[src/rtl/jk_cmd_driver.sv]
// Purpose: queues hold/reset/set/toggle commands and replays each on a JK flip-flop's j/k for cmd_rpt+1 cycles,
//          checking the flop's q against a shadow model and flagging any divergence in a sticky mismatch bit.
// Latency/backpressure: an accepted command reaches j/k one edge after acceptance (when idle); cmd_ready drops while the FIFO is full.
//
// Ports:
//   clk, reset              single clock, synchronous active-high reset
//   cmd_valid/cmd_ready     command handshake; cmd_op = {j,k}, cmd_rpt = repeat count minus one
//   j, k                    registered drive to the flip-flop
//   q_fb                    flip-flop output fed back
//   exp_q, mismatch         shadow-model prediction and sticky divergence flag
//   busy, level             DRIVE-state indicator and FIFO occupancy
module jk_cmd_driver #(
    parameter int DEPTH = 4,
    parameter int CNT_W = 4
) (
    input  logic                     clk,
    input  logic                     reset,
    input  logic                     cmd_valid,
    output logic                     cmd_ready,
    input  logic [1:0]               cmd_op,
    input  logic [CNT_W-1:0]         cmd_rpt,
    output logic                     j,
    output logic                     k,
    input  logic                     q_fb,
    output logic                     exp_q,
    output logic                     mismatch,
    output logic                     busy,
    output logic [$clog2(DEPTH):0]   level
);

    localparam int AW = $clog2(DEPTH);
    localparam int LW = AW + 1;

    typedef struct packed {
        logic [1:0]       op;
        logic [CNT_W-1:0] rpt;
    } cmd_t;

    typedef enum logic {IDLE, DRIVE} state_t;

    cmd_t             mem [DEPTH];
    logic [AW-1:0]    wr_ptr;
    logic [AW-1:0]    rd_ptr;
    logic             full;
    logic             empty;
    logic             push;
    logic             pop;
    cmd_t             head;

    state_t           state_q;
    state_t           state_d;
    // The registered {j,k} doubles as the current op while in DRIVE.
    logic [1:0]       jk_q;
    logic [1:0]       jk_d;
    logic [CNT_W-1:0] cnt_q;
    logic [CNT_W-1:0] cnt_d;

    assign full      = (level == LW'(DEPTH));
    assign empty     = (level == '0);
    assign cmd_ready = !reset && !full;
    assign push      = cmd_valid && cmd_ready;
    assign head      = mem[rd_ptr];

    assign j    = jk_q[1];
    assign k    = jk_q[0];
    assign busy = (state_q == DRIVE);

    // Next-state / pop decision. The pop only looks at registered occupancy,
    // so a command pushed on this edge is popped no earlier than the next one.
    always_comb begin
        state_d = state_q;
        jk_d    = jk_q;
        cnt_d   = cnt_q;
        pop     = 1'b0;
        case (state_q)
            IDLE: begin
                jk_d = 2'b00;
                if (!empty) begin
                    pop     = 1'b1;
                    jk_d    = head.op;
                    cnt_d   = head.rpt;
                    state_d = DRIVE;
                end
            end
            DRIVE: begin
                if (cnt_q != '0) begin
                    cnt_d = cnt_q - CNT_W'(1);
                end else if (!empty) begin
                    // Chain straight into the next command with no idle gap.
                    pop   = 1'b1;
                    jk_d  = head.op;
                    cnt_d = head.rpt;
                end else begin
                    jk_d    = 2'b00;
                    state_d = IDLE;
                end
            end
            default: begin
                jk_d    = 2'b00;
                state_d = IDLE;
            end
        endcase
    end

    always_ff @(posedge clk) begin
        if (push) begin
            mem[wr_ptr] <= '{op: cmd_op, rpt: cmd_rpt};
        end
    end

    always_ff @(posedge clk) begin
        if (reset) begin
            state_q  <= IDLE;
            jk_q     <= 2'b00;
            cnt_q    <= '0;
            wr_ptr   <= '0;
            rd_ptr   <= '0;
            level    <= '0;
            exp_q    <= 1'b0;
            mismatch <= 1'b0;
        end else begin
            state_q <= state_d;
            jk_q    <= jk_d;
            cnt_q   <= cnt_d;
            if (push) wr_ptr <= wr_ptr + AW'(1);
            if (pop)  rd_ptr <= rd_ptr + AW'(1);
            case ({push, pop})
                2'b10:   level <= level + LW'(1);
                2'b01:   level <= level - LW'(1);
                default: level <= level;
            endcase
            // Shadow model advances from the same j/k the flop sees this edge.
            case (jk_q)
                2'b01:   exp_q <= 1'b0;
                2'b10:   exp_q <= 1'b1;
                2'b11:   exp_q <= ~exp_q;
                default: exp_q <= exp_q;
            endcase
            if (q_fb != exp_q) mismatch <= 1'b1;
        end
    end

endmodule

[config.mk]
export PLATFORM = ihp-sg13g2
export DESIGN_NAME = jk_cmd_driver
export DESIGN_NICKNAME = d
export VERILOG_FILES = /design/src/rtl/jk_cmd_driver.sv
export SDC_FILE = /design/constraint.sdc
export NUM_CORES = 1
export LEC_CHECK = 0
export BUFFER_PORTS_ARGS = -buffer_cell sg13g2_buf_2
export CORE_MARGIN = 24
export CORE_UTILIZATION = 55
export CTS_CLUSTER_DIAMETER = 50
export CTS_CLUSTER_SIZE = 8
export DETAILED_ROUTE_END_ITERATION = 10
export PLACE_DENSITY = 0.89
export SYNTH_ARGS = -nofsm -noshare
export SYNTH_HDL_FRONTEND = slang
export SYNTH_SLANG_ARGS = --single-unit
[constraint.sdc]
create_clock -name clk -period 2.1 [get_ports clk]
set_input_delay 0.105 -clock clk [delete_from_list [all_inputs] [get_ports clk]]
set_output_delay 0.105 -clock clk [all_outputs]
set_load 0.01 [all_outputs]
[Word level (Yosys, flattened, before mapping)]
Memories as Yosys holds them, arrays and structs flattened. A register that Yosys moved wholly into a read port is not among the register bits.
Cells that the tools add are included.
Storage, ports and cells
  flip-flop bits (word level): 16
  memory bits (writable): 24
  input bits: 10
  output and inout port bits: 9
  logic and storage cells: 49
  memories kept: 1
Memory list
  mem: depth 4, bits a word 6, rd ports 1, clocked after memory_dff 1, write ports 1, RTL line 41  | cmd_t mem [DEPTH];
Cells by class
  $add $sub $neg: 5
  eq/ne operators: 8
  muxes and demuxes: 17
  bitwise logic cells: 2
  reduce and logical (&&, ||, !) cells: 8
Operators by type and width (count)
  2-to-1 mux 2 bit: 4
  2-to-1 mux 4 bit: 2
  one-hot mux 4 bit (2 select lines): 1
  == test 2 bit, second input constant: 3
  one-hot mux 3 bit (2 select lines): 1
  2-to-1 mux 1 bit: 5
  adder 2 x 1 -> 2 bit, second input constant: 2
  == test 2 x 1 -> 1 bit, second input constant: 2
  one-hot mux 1 bit (2 select lines): 2
  one-hot mux 2 bit (2 select lines): 1
  nonzero test 4 bit: 1
  subtractor 4 x 1 -> 4 bit, second input constant: 1
  adder 3 x 1 -> 3 bit, second input constant: 1
  == test 3 bit, second input constant: 1
  logical NOT 3 bit: 1
  one-hot mux 1 bit (3 select lines): 1
  nonzero test 3 bit: 1
  subtractor 3 x 1 -> 3 bit, second input constant: 1
  logical AND 1 bit: 2
  logical NOT 1 bit: 2
  != test 2 bit, second input constant: 1
  inverter 1 bit: 2
  nonzero test 2 bit: 1
  != test 1 bit: 1

[Logic depth before layout (Yosys ltp)]
Gate-level depths: netlist of run 1.
  word-level depth: 6
  mapped depth: 6
  gate-level depth less buffers: 4

[Least setup slack after synthesis of run 1]
Ideal clock, no wire load.
  path type: register to register
  from: register level[1]
  to: memory mem[0][0] in the netlist's numbering
  setup time: 122 ps
  arrival: 897 ps
  required time: 1978 ps
  setup slack: 1082 ps
  cell stages (with the launch flop): 6
  path buffers: 1
  clock period less this slack: 1018 ps
  cell sequence: dfrbpq_1 > buf_16 > nor2_2 > a21o_1 > nor3_2 > mux2_1
On the way
  longest elaborated chain between the ends: 6
Ends and longest elaborated chain
  start, declared: RTL line 28  | output logic [$clog2(DEPTH):0] level
  start signal, assigned: RTL line 128  | 2'b10: level <= level + LW'(1);
  start signal, assigned: RTL line 129  | 2'b01: level <= level - LW'(1);
  start signal, assigned: RTL line 130  | default: level <= level;
  == test 3 bit: RTL line 58  | assign full = (level == LW'(DEPTH));
  logical NOT 1 bit: RTL line 60  | assign cmd_ready = !reset && !full;
  logical AND 1 bit: RTL line 60
  logical AND 1 bit: RTL line 61  | assign push = cmd_valid && cmd_ready;
  2-to-1 mux 1 bit: RTL line 106  | if (push) begin
  2-to-1 mux 1 bit (not written as such): RTL line 107  | mem[wr_ptr] <= '{op: cmd_op, rpt: cmd_rpt};
  end, declared: RTL line 41
No other way between the ends.

[Worst setup path after layout of run 1]
  from: register level[0]
  to: memory mem[1][1] in the netlist's numbering
The elaborated chain is that of the path after synthesis.

==> out/results.ini, run 1 <==
[sta]
skew_ns=0.00434
fin_crit_sh_pct=62.0
timing.final.ws_setup_ns=0.798
fin_setup_tns_ns=0
slew_violations=0
grt_setup_unrepaired=no
timing_hold_violations_final=0
setup_violations=0
relSlewSlack_pct=82.3
fin_crit_ns=1.30
max_slew.worst_pin.slew_ns=0.444
drv_fanout=0
fmax_mhz=768

[synthesis]
syn_avg_cell_area_um2=21.6
synthTopCellsByArea=dfrbpq_1 55%, mux2_1 12%, mux4_1 6.1%
synth_xor_area_share_pct=1.54
synth_ff_type=dfrbpq_1
synth_area_um2=3770
ys_seq_area_share_pct=54.5
synth_warnings=1
synth.top_cell.area_share_pct=54.5
synth.distinct_cells=36
synth_top_cell_by_area=dfrbpq_1
muxShareOfSynthArea_pct=18.1
synth_comb_area_leader=multiplexers
synth_cells=175
ys_ff_latch=42
synthSimpleGateAreaFrac_pct=11.7
synth-compound-area-share_pct=8.80

[clock_network]
cts_hold_buffers=0
cts_tree=built
clk_latency_ns=0.23
ctsHtreeMaxLevel=3
cts.sinks=42
postCtsSetupBuffers=0
cts_root_buf=buf_4
cts_max_path_buffers=2
post_cts_resized=0
numCtsBuffers=9
clk_pin_slew_worst_paths_ns=0.04

[floorplan]
io_pins=19
core_area_um2=6550
taps=0
die-area_um2=17100
row_count=21
start_util_pct=57.6
die_w_um=131
fp.dieH_um=131

[final_layout]
postLayoutCellArea_um2=4290
nets=250
fin_util_pct=65.4
n_fill_cell=327
area_delta_synth_final_pct=13.6
layout_common_cells=42 x dfrbpq_1, 42 x tiehi, 25 x mux2_1, 18 x buf_2, 15 x a21oi_1
diodes=0
drive_gt1_share_pct=14.3

[place]
dpl_cell_area_um2=4120
port_buffers=18
dpl_worst_slack_ns=0.828
place_congestion=0.502
dp_hpwl_mm=4.34

[global_routing]
grt_pass1_vias=1458
grt-ovfl-total=0
grt_max_degree=9
grt_pass1_wl_mm=9.29
grt_usage_pct=4.86
antenna_found_initial=0

[power_and_ir_drop]
netSwitchingFraction_pct=18.3
p_seq_share_pct=68.9
combPwrFrac_pct=13.0
power.density_nw_per_um2=448
p_leak_nw=161
p_clk_share_pct=18.1
p_switching_w=0.000351
ir_drop_mv=4.05
internal-power_w=0.00157

[worst_setup_path]
cp_slowest_cell=nand3b_1
cp_top_family=simple AND/OR/NAND/NOR gates
path_buf_inv=0
end_kind=register
crit_required_ns=2.21
slowest_delay_ns=0.42
worstSetupPathType=reg -> reg
crit_fanout=8
startpoint_type=register
crit_arrival_ns=1.41
crit_chain=nor2_2, a21oi_1, nand3b_1, mux2_1

[detailed_routing]
drc=0
wl_metal2_mm=3.00
vias_per_cell=5.84
drt-total-wl_mm=5.75
wl_per_cell_um=23.6
num_vias=1424
ant_nets=0
drt_iter0_drc=83
first_pass_iters=4
wl_metal3_mm=2.57
metal4_length_um=172

[outcome]
outcome=completed

[run]
drv_cap=0

[hold_path]
hp-class=in -> reg

[power by group through the flow]
stage                     combinational (W)  sequential, W  clock [W]
after floorplan                    0.000217        0.00131          0
after global placement             0.000238        0.00133          0
after detailed placement           0.000247        0.00134          0
after CTS                          0.000250        0.00132   0.000358
after global routing               0.000274        0.00134   0.000391
final                              0.000249        0.00132   0.000348
[Yosys cell counts, drive strengths merged (4+ instances only)]
master   n
mux2    25
nand2    5
mux4     6
nor3     4
nor2    11
buf     11
nor2b    5
a21oi   16
dfrbpq  42
nand2b   5
inv      7
o21ai   10
[layer usage]
layer   global-route usage [%]  part of all wire (%)
Metal4                       0                   3.0
Metal3                    7.67                    45
Metal5                       0                 0.070
Metal2                    12.3                    52
[final timing paths]
kind / endpoint / slack, ns / from / cells after the start
worst max-delay path: mem[1][1]$_DFFE_PP_ / 0.80 / level[0]$_SDFFE_PP0P_ / 4
worst min-delay path: wr_ptr[0]$_SDFFE_PP0P_ / 0.06 / reset / 2
worst max register to register: mem[1][1]$_DFFE_PP_ / 0.80 / level[0]$_SDFFE_PP0P_ / 4
worst min register to register: mismatch$_SDFFE_PP0P_ / 0.29 / mismatch$_SDFFE_PP0P_ / 2
[worst reg2reg max path, stage delays in order, from the launching register on]
cell,delay [ns]
dfrbpq_1,0.29
nor2_2,0.11
a21oi_1,0.15
nand3b_1,0.42
mux2_1,0.23
[state kept, by name (all words and copies together) (netlist names), named ones only]
signal    count
cnt_q         4
busy          1
rd_ptr        2
jk_q          2
level         3
exp_q         1
mem          24
mismatch      1
wr_ptr        2
[metrics by stage]
step                hold slack [ns]  cells  total power [W]
finish                       0.0564    244          0.00192
detailed placement            0.283    229          0.00158
floorplan                     0.234    216          0.00153
global route                 0.0528    244          0.00200
global placement              0.282    229          0.00157
CTS                          0.0519    244          0.00193
[final cells by class]
class | instances | area, um2 | area share, %
Clock buffer | 9 | 131 | 3.05
Sequential cell | 42 | 2060 | 48.0
Multi-Input combinational cell | 114 | 1520 | 35.4
Clock inverter | 6 | 32.7 | 0.762
Timing Repair Buffer | 24 | 207 | 4.83
Tie cell | 42 | 305 | 7.11
Inverter | 7 | 38.1 | 0.889
[cells by family after synthesis]
group	count (synthesis)
mux	31
compound gates	33
other cells	1
simple gates	46
xor+xnor	4
flops	42
buf+inv	18
Note: power is estimated with default switching activity, not from simulation.
==> run 2: changes to the inputs <==
==> constraint.sdc (replaced) <==
create_clock -name clk -period 1.3 [get_ports clk]
set_input_delay 0.065 -clock clk [delete_from_list [all_inputs] [get_ports clk]]
set_output_delay 0.065 -clock clk [all_outputs]
set_load 0.01 [all_outputs]
==> run 2 against run 1 <==
  * Worst setup slack worse by 0.65 ns
  * First-iteration DRC count decreased by 58%
  * Via count down 3.2%
  * Clock-buffer cell count did not move
  * Total power is 61% higher
  * Sequential power increased by 62%
  * Cell count is 2.0% higher
  * Global-route usage unchanged
  * Routed wire length shrank 1.7%
  * Largest power group unchanged
==> out/results.ini, run 2 (synthesis gave the netlist of run 1 again) <==
[worst_setup_path]
r2r-start=level[0]$_SDFFE_PP0P_
crit_required_ns=1.41  ; -0.80 ns
crit_arrival_ns=1.26  ; -0.15 ns
ff2ff_path_depth=5  ; +1
rrSetupSlack_ns=0.16  ; -0.64 ns
startpoint_type=input port
r2r-end=mem[1][0]$_DFFE_PP_
end_kind=register
crit_fanout=7  ; -1
worstSetupPathType=in -> reg

[global_routing]
grt_pass1_vias=1492  ; +2.3%
antenna_found_initial=0  ; unchanged
grt-ovfl-total=0  ; unchanged
grt_pass1_wl_mm=9.26  ; -0.31%
grt_usage_pct=4.86  ; unchanged
grt_max_degree=9  ; unchanged

[sta]
slew_violations=0  ; unchanged
fin_hold_ws_ns=0.0445  ; -0.0119 ns
max_slew.worst_pin.slew_ns=0.314  ; -0.130 ns
fmax_mhz=868
setup_violations=0  ; unchanged
relSlewSlack_pct=87.5  ; +5.2 points
fin_setup_tns_ns=0  ; unchanged
fin_crit_sh_pct=88.6
drv_fanout=0  ; unchanged
fin_crit_ns=1.15
skew_ns=0.00600  ; +0.00166 ns
grt_setup_unrepaired=no
timing_hold_violations_final=0  ; unchanged

[detailed_routing]
drt-total-wl_mm=5.65  ; -1.7%
vias_per_cell=5.53  ; -5.2%
first_pass_iters=4  ; unchanged
drt_iter0_drc=35  ; -58%
drc=0  ; unchanged
ant_nets=0  ; unchanged
num_vias=1378  ; -3.2%
wl_per_cell_um=22.7  ; -3.7%

[place]
place_congestion=0.505  ; +0.58%
port_buffers=18  ; unchanged
dp_hpwl_mm=4.27  ; -1.7%

[outcome]
outcome=completed

[clock_network]
post_cts_resized=0  ; unchanged
cts.sinks=42  ; unchanged
cts_tree=built
clk_latency_ns=0.23  ; about the same
cts_max_path_buffers=2  ; unchanged
cts_root_buf=buf_4
clk_pin_slew_worst_paths_ns=0.04  ; about the same
ctsHtreeMaxLevel=3  ; unchanged
numCtsBuffers=9  ; unchanged
postCtsSetupBuffers=0  ; unchanged

[floorplan]
fp.dieH_um=131  ; unchanged
core_area_um2=6550  ; unchanged
start_util_pct=57.6  ; unchanged
row_count=21  ; unchanged
io_pins=19  ; unchanged
die-area_um2=17100  ; unchanged
die_w_um=131  ; unchanged
taps=0  ; unchanged

[final_layout]
top_register=mem
reg_top3=mem: 24 flops, cnt_q: 4 flops, level: 3 flops
drive_gt1_share_pct=14.5  ; +0.11 points
nets=255  ; +2.0%
diodes=0  ; unchanged
largest_reg_flops=24  ; unchanged
layout_common_cells=42 x dfrbpq_1, 42 x tiehi, 25 x mux2_1, 19 x buf_2, 15 x a21oi_1
area_delta_synth_final_pct=14.8

[power_and_ir_drop]
ir_drop_mv=4.18  ; +3.2%
p_leak_nw=155  ; -3.4%
power.density_nw_per_um2=716  ; +60%

[hold_path]
min_to=mismatch$_SDFFE_PP0P_
min-delay-start=q_fb
holdPathStages=3  ; +1
hp-class=in -> reg

[run]
drv_cap=0  ; unchanged

## run 2: cell count changes in the layout (fill, tap and decap cells not counted)
| cell | delta |
|---|---|
| buf_2 | +1 |
| buf_1 | +3 |
| dlygate4sd3_1 | +1 |
## run 2: layer usage
metal	wire, um	GRT usage, %	part of all wire (%)	up-vias
Metal5	0	0	0	-
Metal4	88	0	1.6	0
Metal3	2550	8.06	45	17
Metal2	3010	11.8	53	595
Metal1	-	-	-	766
## run 2: what timing repair did
item | CTS | global route
hold buffers | 1 | 0
endpoints found under the hold margin | 1 | 0
setup endpoints to repair | 0 | 0
## run 2: worst max-delay path by stage
| stage | to | slack [ns] | depth (start not counted) | from |
|---|---|---|---|---|
| after global routing | mem[1][0]$_DFFE_PP_ | 0.09 | 5 | level[0]$_SDFFE_PP0P_ |
| after floorplan | mem[0][0]$_DFFE_PP_ | 0.28 | 5 | level[1]$_SDFFE_PP0P_ |
| final | mem[1][0]$_DFFE_PP_ | 0.15 | 7 | reset |
| after global placement | cnt_q[1]$_SDFF_PP0_ | 0.25 | 4 | register |
| after detailed placement | cnt_q[2]$_SDFF_PP0_ | 0.20 | 4 | register |
| after CTS | mem[1][0]$_DFFE_PP_ | 0.16 | 7 | reset |
## run 2: final cells by class
| type | count | area [um2] |
|---|---|---|
| fillers | 347 | 2220 |
| flip-flops and latches | 42 | 2060 |
| multi-input cells | 114 | 1520 |
| tie cells | 42 | 305 |
| repair buffers | 29 | 254 |
| clock buffers | 9 | 131 |
| inverters | 7 | 38.1 |
| clock inverters | 6 | 32.7 |
## run 2: report_power, final
group          switching (W)  internal, W
Combinational       0.000160     0.000241
Clock               0.000293     0.000268
Sequential          0.000110      0.00203
Total               0.000563      0.00254
## run 2: critical path: stages
cell,delay (ns)
dlygate4sd3_1,0.36
buf_2,0.11
nand2b_1,0.10
a21oi_1,0.15
nand3b_1,0.11
buf_1,0.19
mux2_1,0.17
## run 2: per-stage QoR
| step | total power, W | util, % | instance area (um2) | cells | setup slack (ns) |
|---|---|---|---|---|---|
| 2_1_floorplan | 0.00247 | - | 4070 | 216 | 0.282 |
| 3_3_place_gp | 0.00254 | 63.4 | 4150 | 233 | 0.251 |
| 3_5_place_dp | 0.00256 | 63.4 | 4150 | 233 | 0.201 |
| 4_1_cts | 0.00312 | 66.1 | 4330 | 249 | 0.158 |
| 5_1_grt | 0.00323 | 66.1 | 4330 | 249 | 0.0945 |
| 6_report | 0.00310 | 66.1 | 4330 | 249 | 0.148 |
==> run 3: changes to the inputs <==
==> constraint.sdc (replaced) <==
create_clock -name clk -period 1.1 [get_ports clk]
set_input_delay 0.055 -clock clk [delete_from_list [all_inputs] [get_ports clk]]
set_output_delay 0.055 -clock clk [all_outputs]
set_load 0.01 [all_outputs]
==> run 3 against run 2 <==
  * Routed wire length is 2.8% higher
  * Die area stayed put
  * Clock power rose by 18%
  * Cell count rose by 3.2%
  * Critical path depth decreased by 2
  * Total power rose by 19%
  * Core utilization increased by 1.2 points
  * Global-route usage grew 0.093 points
  * Sequential share of layout area shrank 0.84 points
  * Critical path type is now reg -> reg
  * Critical endpoint is now level[2]$_SDFFE_PP0P_
  * Largest cell class unchanged
  * Largest power group unchanged
==> out/results.ini, run 3 (synthesis gave the netlist of run 1 again) <==
[floorplan]
taps=0  ; unchanged
row_count=21  ; unchanged
core_area_um2=6550  ; unchanged
start_util_pct=57.6  ; unchanged
fp.dieH_um=131  ; unchanged
io_pins=19  ; unchanged
die-area_um2=17100  ; unchanged
die_w_um=131  ; unchanged

[power_and_ir_drop]
netSwitchingFraction_pct=18.1  ; about the same
p_leak_nw=157  ; +1.3%
ir_drop_mv=4.76  ; +14%
p_clk_share_pct=17.9  ; -0.2 points
p_seq_share_pct=68.2  ; -0.8 points
combPwrFrac_pct=13.9  ; +1.0 points
internal-power_w=0.00303  ; +19%
p_switching_w=0.000670  ; +19%
power.density_nw_per_um2=837  ; +17%
total_power_w=0.00370  ; +19%

[place]
dp_hpwl_mm=4.33  ; +1.4%
dpl_cell_area_um2=4200  ; +1.1%
place_congestion=0.503  ; -0.48%
port_buffers=18  ; unchanged

[hold_path]
holdPathStages=3  ; unchanged
min_to=mismatch$_SDFFE_PP0P_
hp-class=in -> reg
min-delay-start=q_fb

[worst_setup_path]
crit_chain=or4_1, buf_2, nand2_2, or2_1, a221oi_1
r2r-start=cnt_q[0]$_SDFF_PP0_
worstSetupPathType=reg -> reg
crit_required_ns=1.18  ; -0.23 ns
startpoint_type=register
rrSetupSlack_ns=0.06  ; -0.10 ns
crit_fanout=6  ; -1
ff2ff_path_depth=5  ; unchanged
end_kind=register
r2r-end=level[2]$_SDFFE_PP0P_
cp_slowest_cell=dfrbpq_1
slowest_delay_ns=0.24  ; -0.12 ns
crit_arrival_ns=1.12  ; -0.14 ns

[sta]
max_slew.worst_pin.slew_ns=0.250  ; -0.0645 ns
fmax_mhz=964
fin_crit_ns=1.04
drv_fanout=0  ; unchanged
skew_ns=0.00364  ; -0.00236 ns
slew_violations=0  ; unchanged
relSlewSlack_pct=90.0  ; +2.6 points
grt_setup_unrepaired=no
timing_hold_violations_final=0  ; unchanged
fin_crit_sh_pct=94.3
fin_setup_tns_ns=0  ; unchanged
setup_violations=0  ; unchanged

[detailed_routing]
drt_iter0_drc=74  ; +110%
wl_per_cell_um=22.6  ; -0.35%
drt-total-wl_mm=5.81  ; +2.8%
drc=0  ; unchanged
ant_nets=0  ; unchanged
first_pass_iters=4  ; unchanged
vias_per_cell=5.61  ; +1.3%
num_vias=1441  ; +4.6%

[clock_network]
cts.sinks=42  ; unchanged
cts_root_buf=buf_4
cts_tree=built
clk_pin_slew_worst_paths_ns=0.04  ; about the same
numCtsBuffers=9  ; unchanged
ctsHtreeMaxLevel=3  ; unchanged
cts_max_path_buffers=2  ; unchanged
clk_latency_ns=0.22  ; about the same

[final_layout]
drive_gt1_share_pct=16.0  ; +1.5 points
layout_commonest_cell=tiehi
nets=263  ; +3.1%
area_delta_synth_final_pct=17.0
layout_common_cells=42 x tiehi, 41 x dfrbpq_1, 25 x mux2_1, 22 x buf_2, 15 x a21oi_1
postLayoutCellArea_um2=4410  ; +1.9%
reg_top3=mem: 24 flops, cnt_q: 4 flops, level: 3 flops
largest_reg_flops=24  ; unchanged
diodes=0  ; unchanged
top_register=mem

[run]
drv_cap=0  ; unchanged

[outcome]
outcome=completed

[global_routing]
grt_usage_pct=4.95  ; +0.093 points
grt_pass1_vias=1519  ; +1.8%
antenna_found_initial=0  ; unchanged
grt_pass1_wl_mm=9.64  ; +4.1%
grt_max_degree=9  ; unchanged
grt-ovfl-total=0  ; unchanged

run 3: metal layers:
| metal | vias to the layer above | wire, um | track usage [%] |
|---|---|---|---|
| Metal5 | - | 0 | 0 |
| Metal3 | 14 | 2640 | 8.04 |
| Metal2 | 648 | 3120 | 12.2 |
| Metal1 | 779 | - | - |
| Metal4 | 0 | 57 | 0 |
run 3: worst max-delay path, delay by kind of cell, from the launching register on:
kind,cells,cell delay (ns)
AND/OR/NAND/NOR,3,0.41
flip-flops,1,0.24
AO/OA/AOI/OAI,1,0.14
buffers and inverters,1,0.11
run 3: through the flow:
stage	cells	setup WS (ns)	utilization, %	hold slack (ns)
after floorplan	216	0.0816	-	0.184
after global placement	238	0.0957	64.1	0.228
after detailed placement	238	0.0579	64.1	0.233
after CTS	255	0.0408	67.1	0.0257
after global routing	257	0.00320	67.4	0.0142
final	257	0.0624	67.4	0.0363
run 3: what timing repair did:
action	in CTS	in global routing
hold buffers	2	0
setup endpoints to repair	0	7
setup buffers	0	2
hold endpoints to repair	1	0
resized for setup	0	1
run 3: how the worst max path moves through the flow:
stage / from / to / slack (ns) / depth (start not counted)
2_1_floorplan: level[1]$_SDFFE_PP0P_ / mem[0][0]$_DFFE_PP_ / 0.08 / 5
3_3_place_gp: register / jk_q[0]$_SDFFE_PP0P_ / 0.1 / 4
3_5_place_dp: cnt_q[1]$_SDFF_PP0_ / rd_ptr[1]$_SDFFE_PP0P_ / 0.06 / 4
4_1_cts: cnt_q[1]$_SDFF_PP0_ / rd_ptr[1]$_SDFFE_PP0P_ / 0.04 / 4
5_1_grt: level[1]$_SDFFE_PP0P_ / mem[2][1]$_DFFE_PP_ / 0.003 / 5
6_report: cnt_q[0]$_SDFF_PP0_ / level[2]$_SDFFE_PP0P_ / 0.06 / 5
run 3: area by class of cell:
cell class	count	area [um2]
timing repair buffer	37	334
fill	313	2140
multi-input combinational	114	1520
sequential	42	2060
clock inverter	6	32.7
tie	42	305
clock buffer	9	131
inverter	7	38.1
run 3: power groups by stage:
stage	Sequential, W	Clock (W)	Combinational (W)
floorplan	0.00250	0	0.000415
global placement	0.00254	0	0.000475
detailed placement	0.00255	0	0.000488
CTS	0.00252	0.000682	0.000497
global route	0.00254	0.000756	0.000564
finish	0.00252	0.000660	0.000514
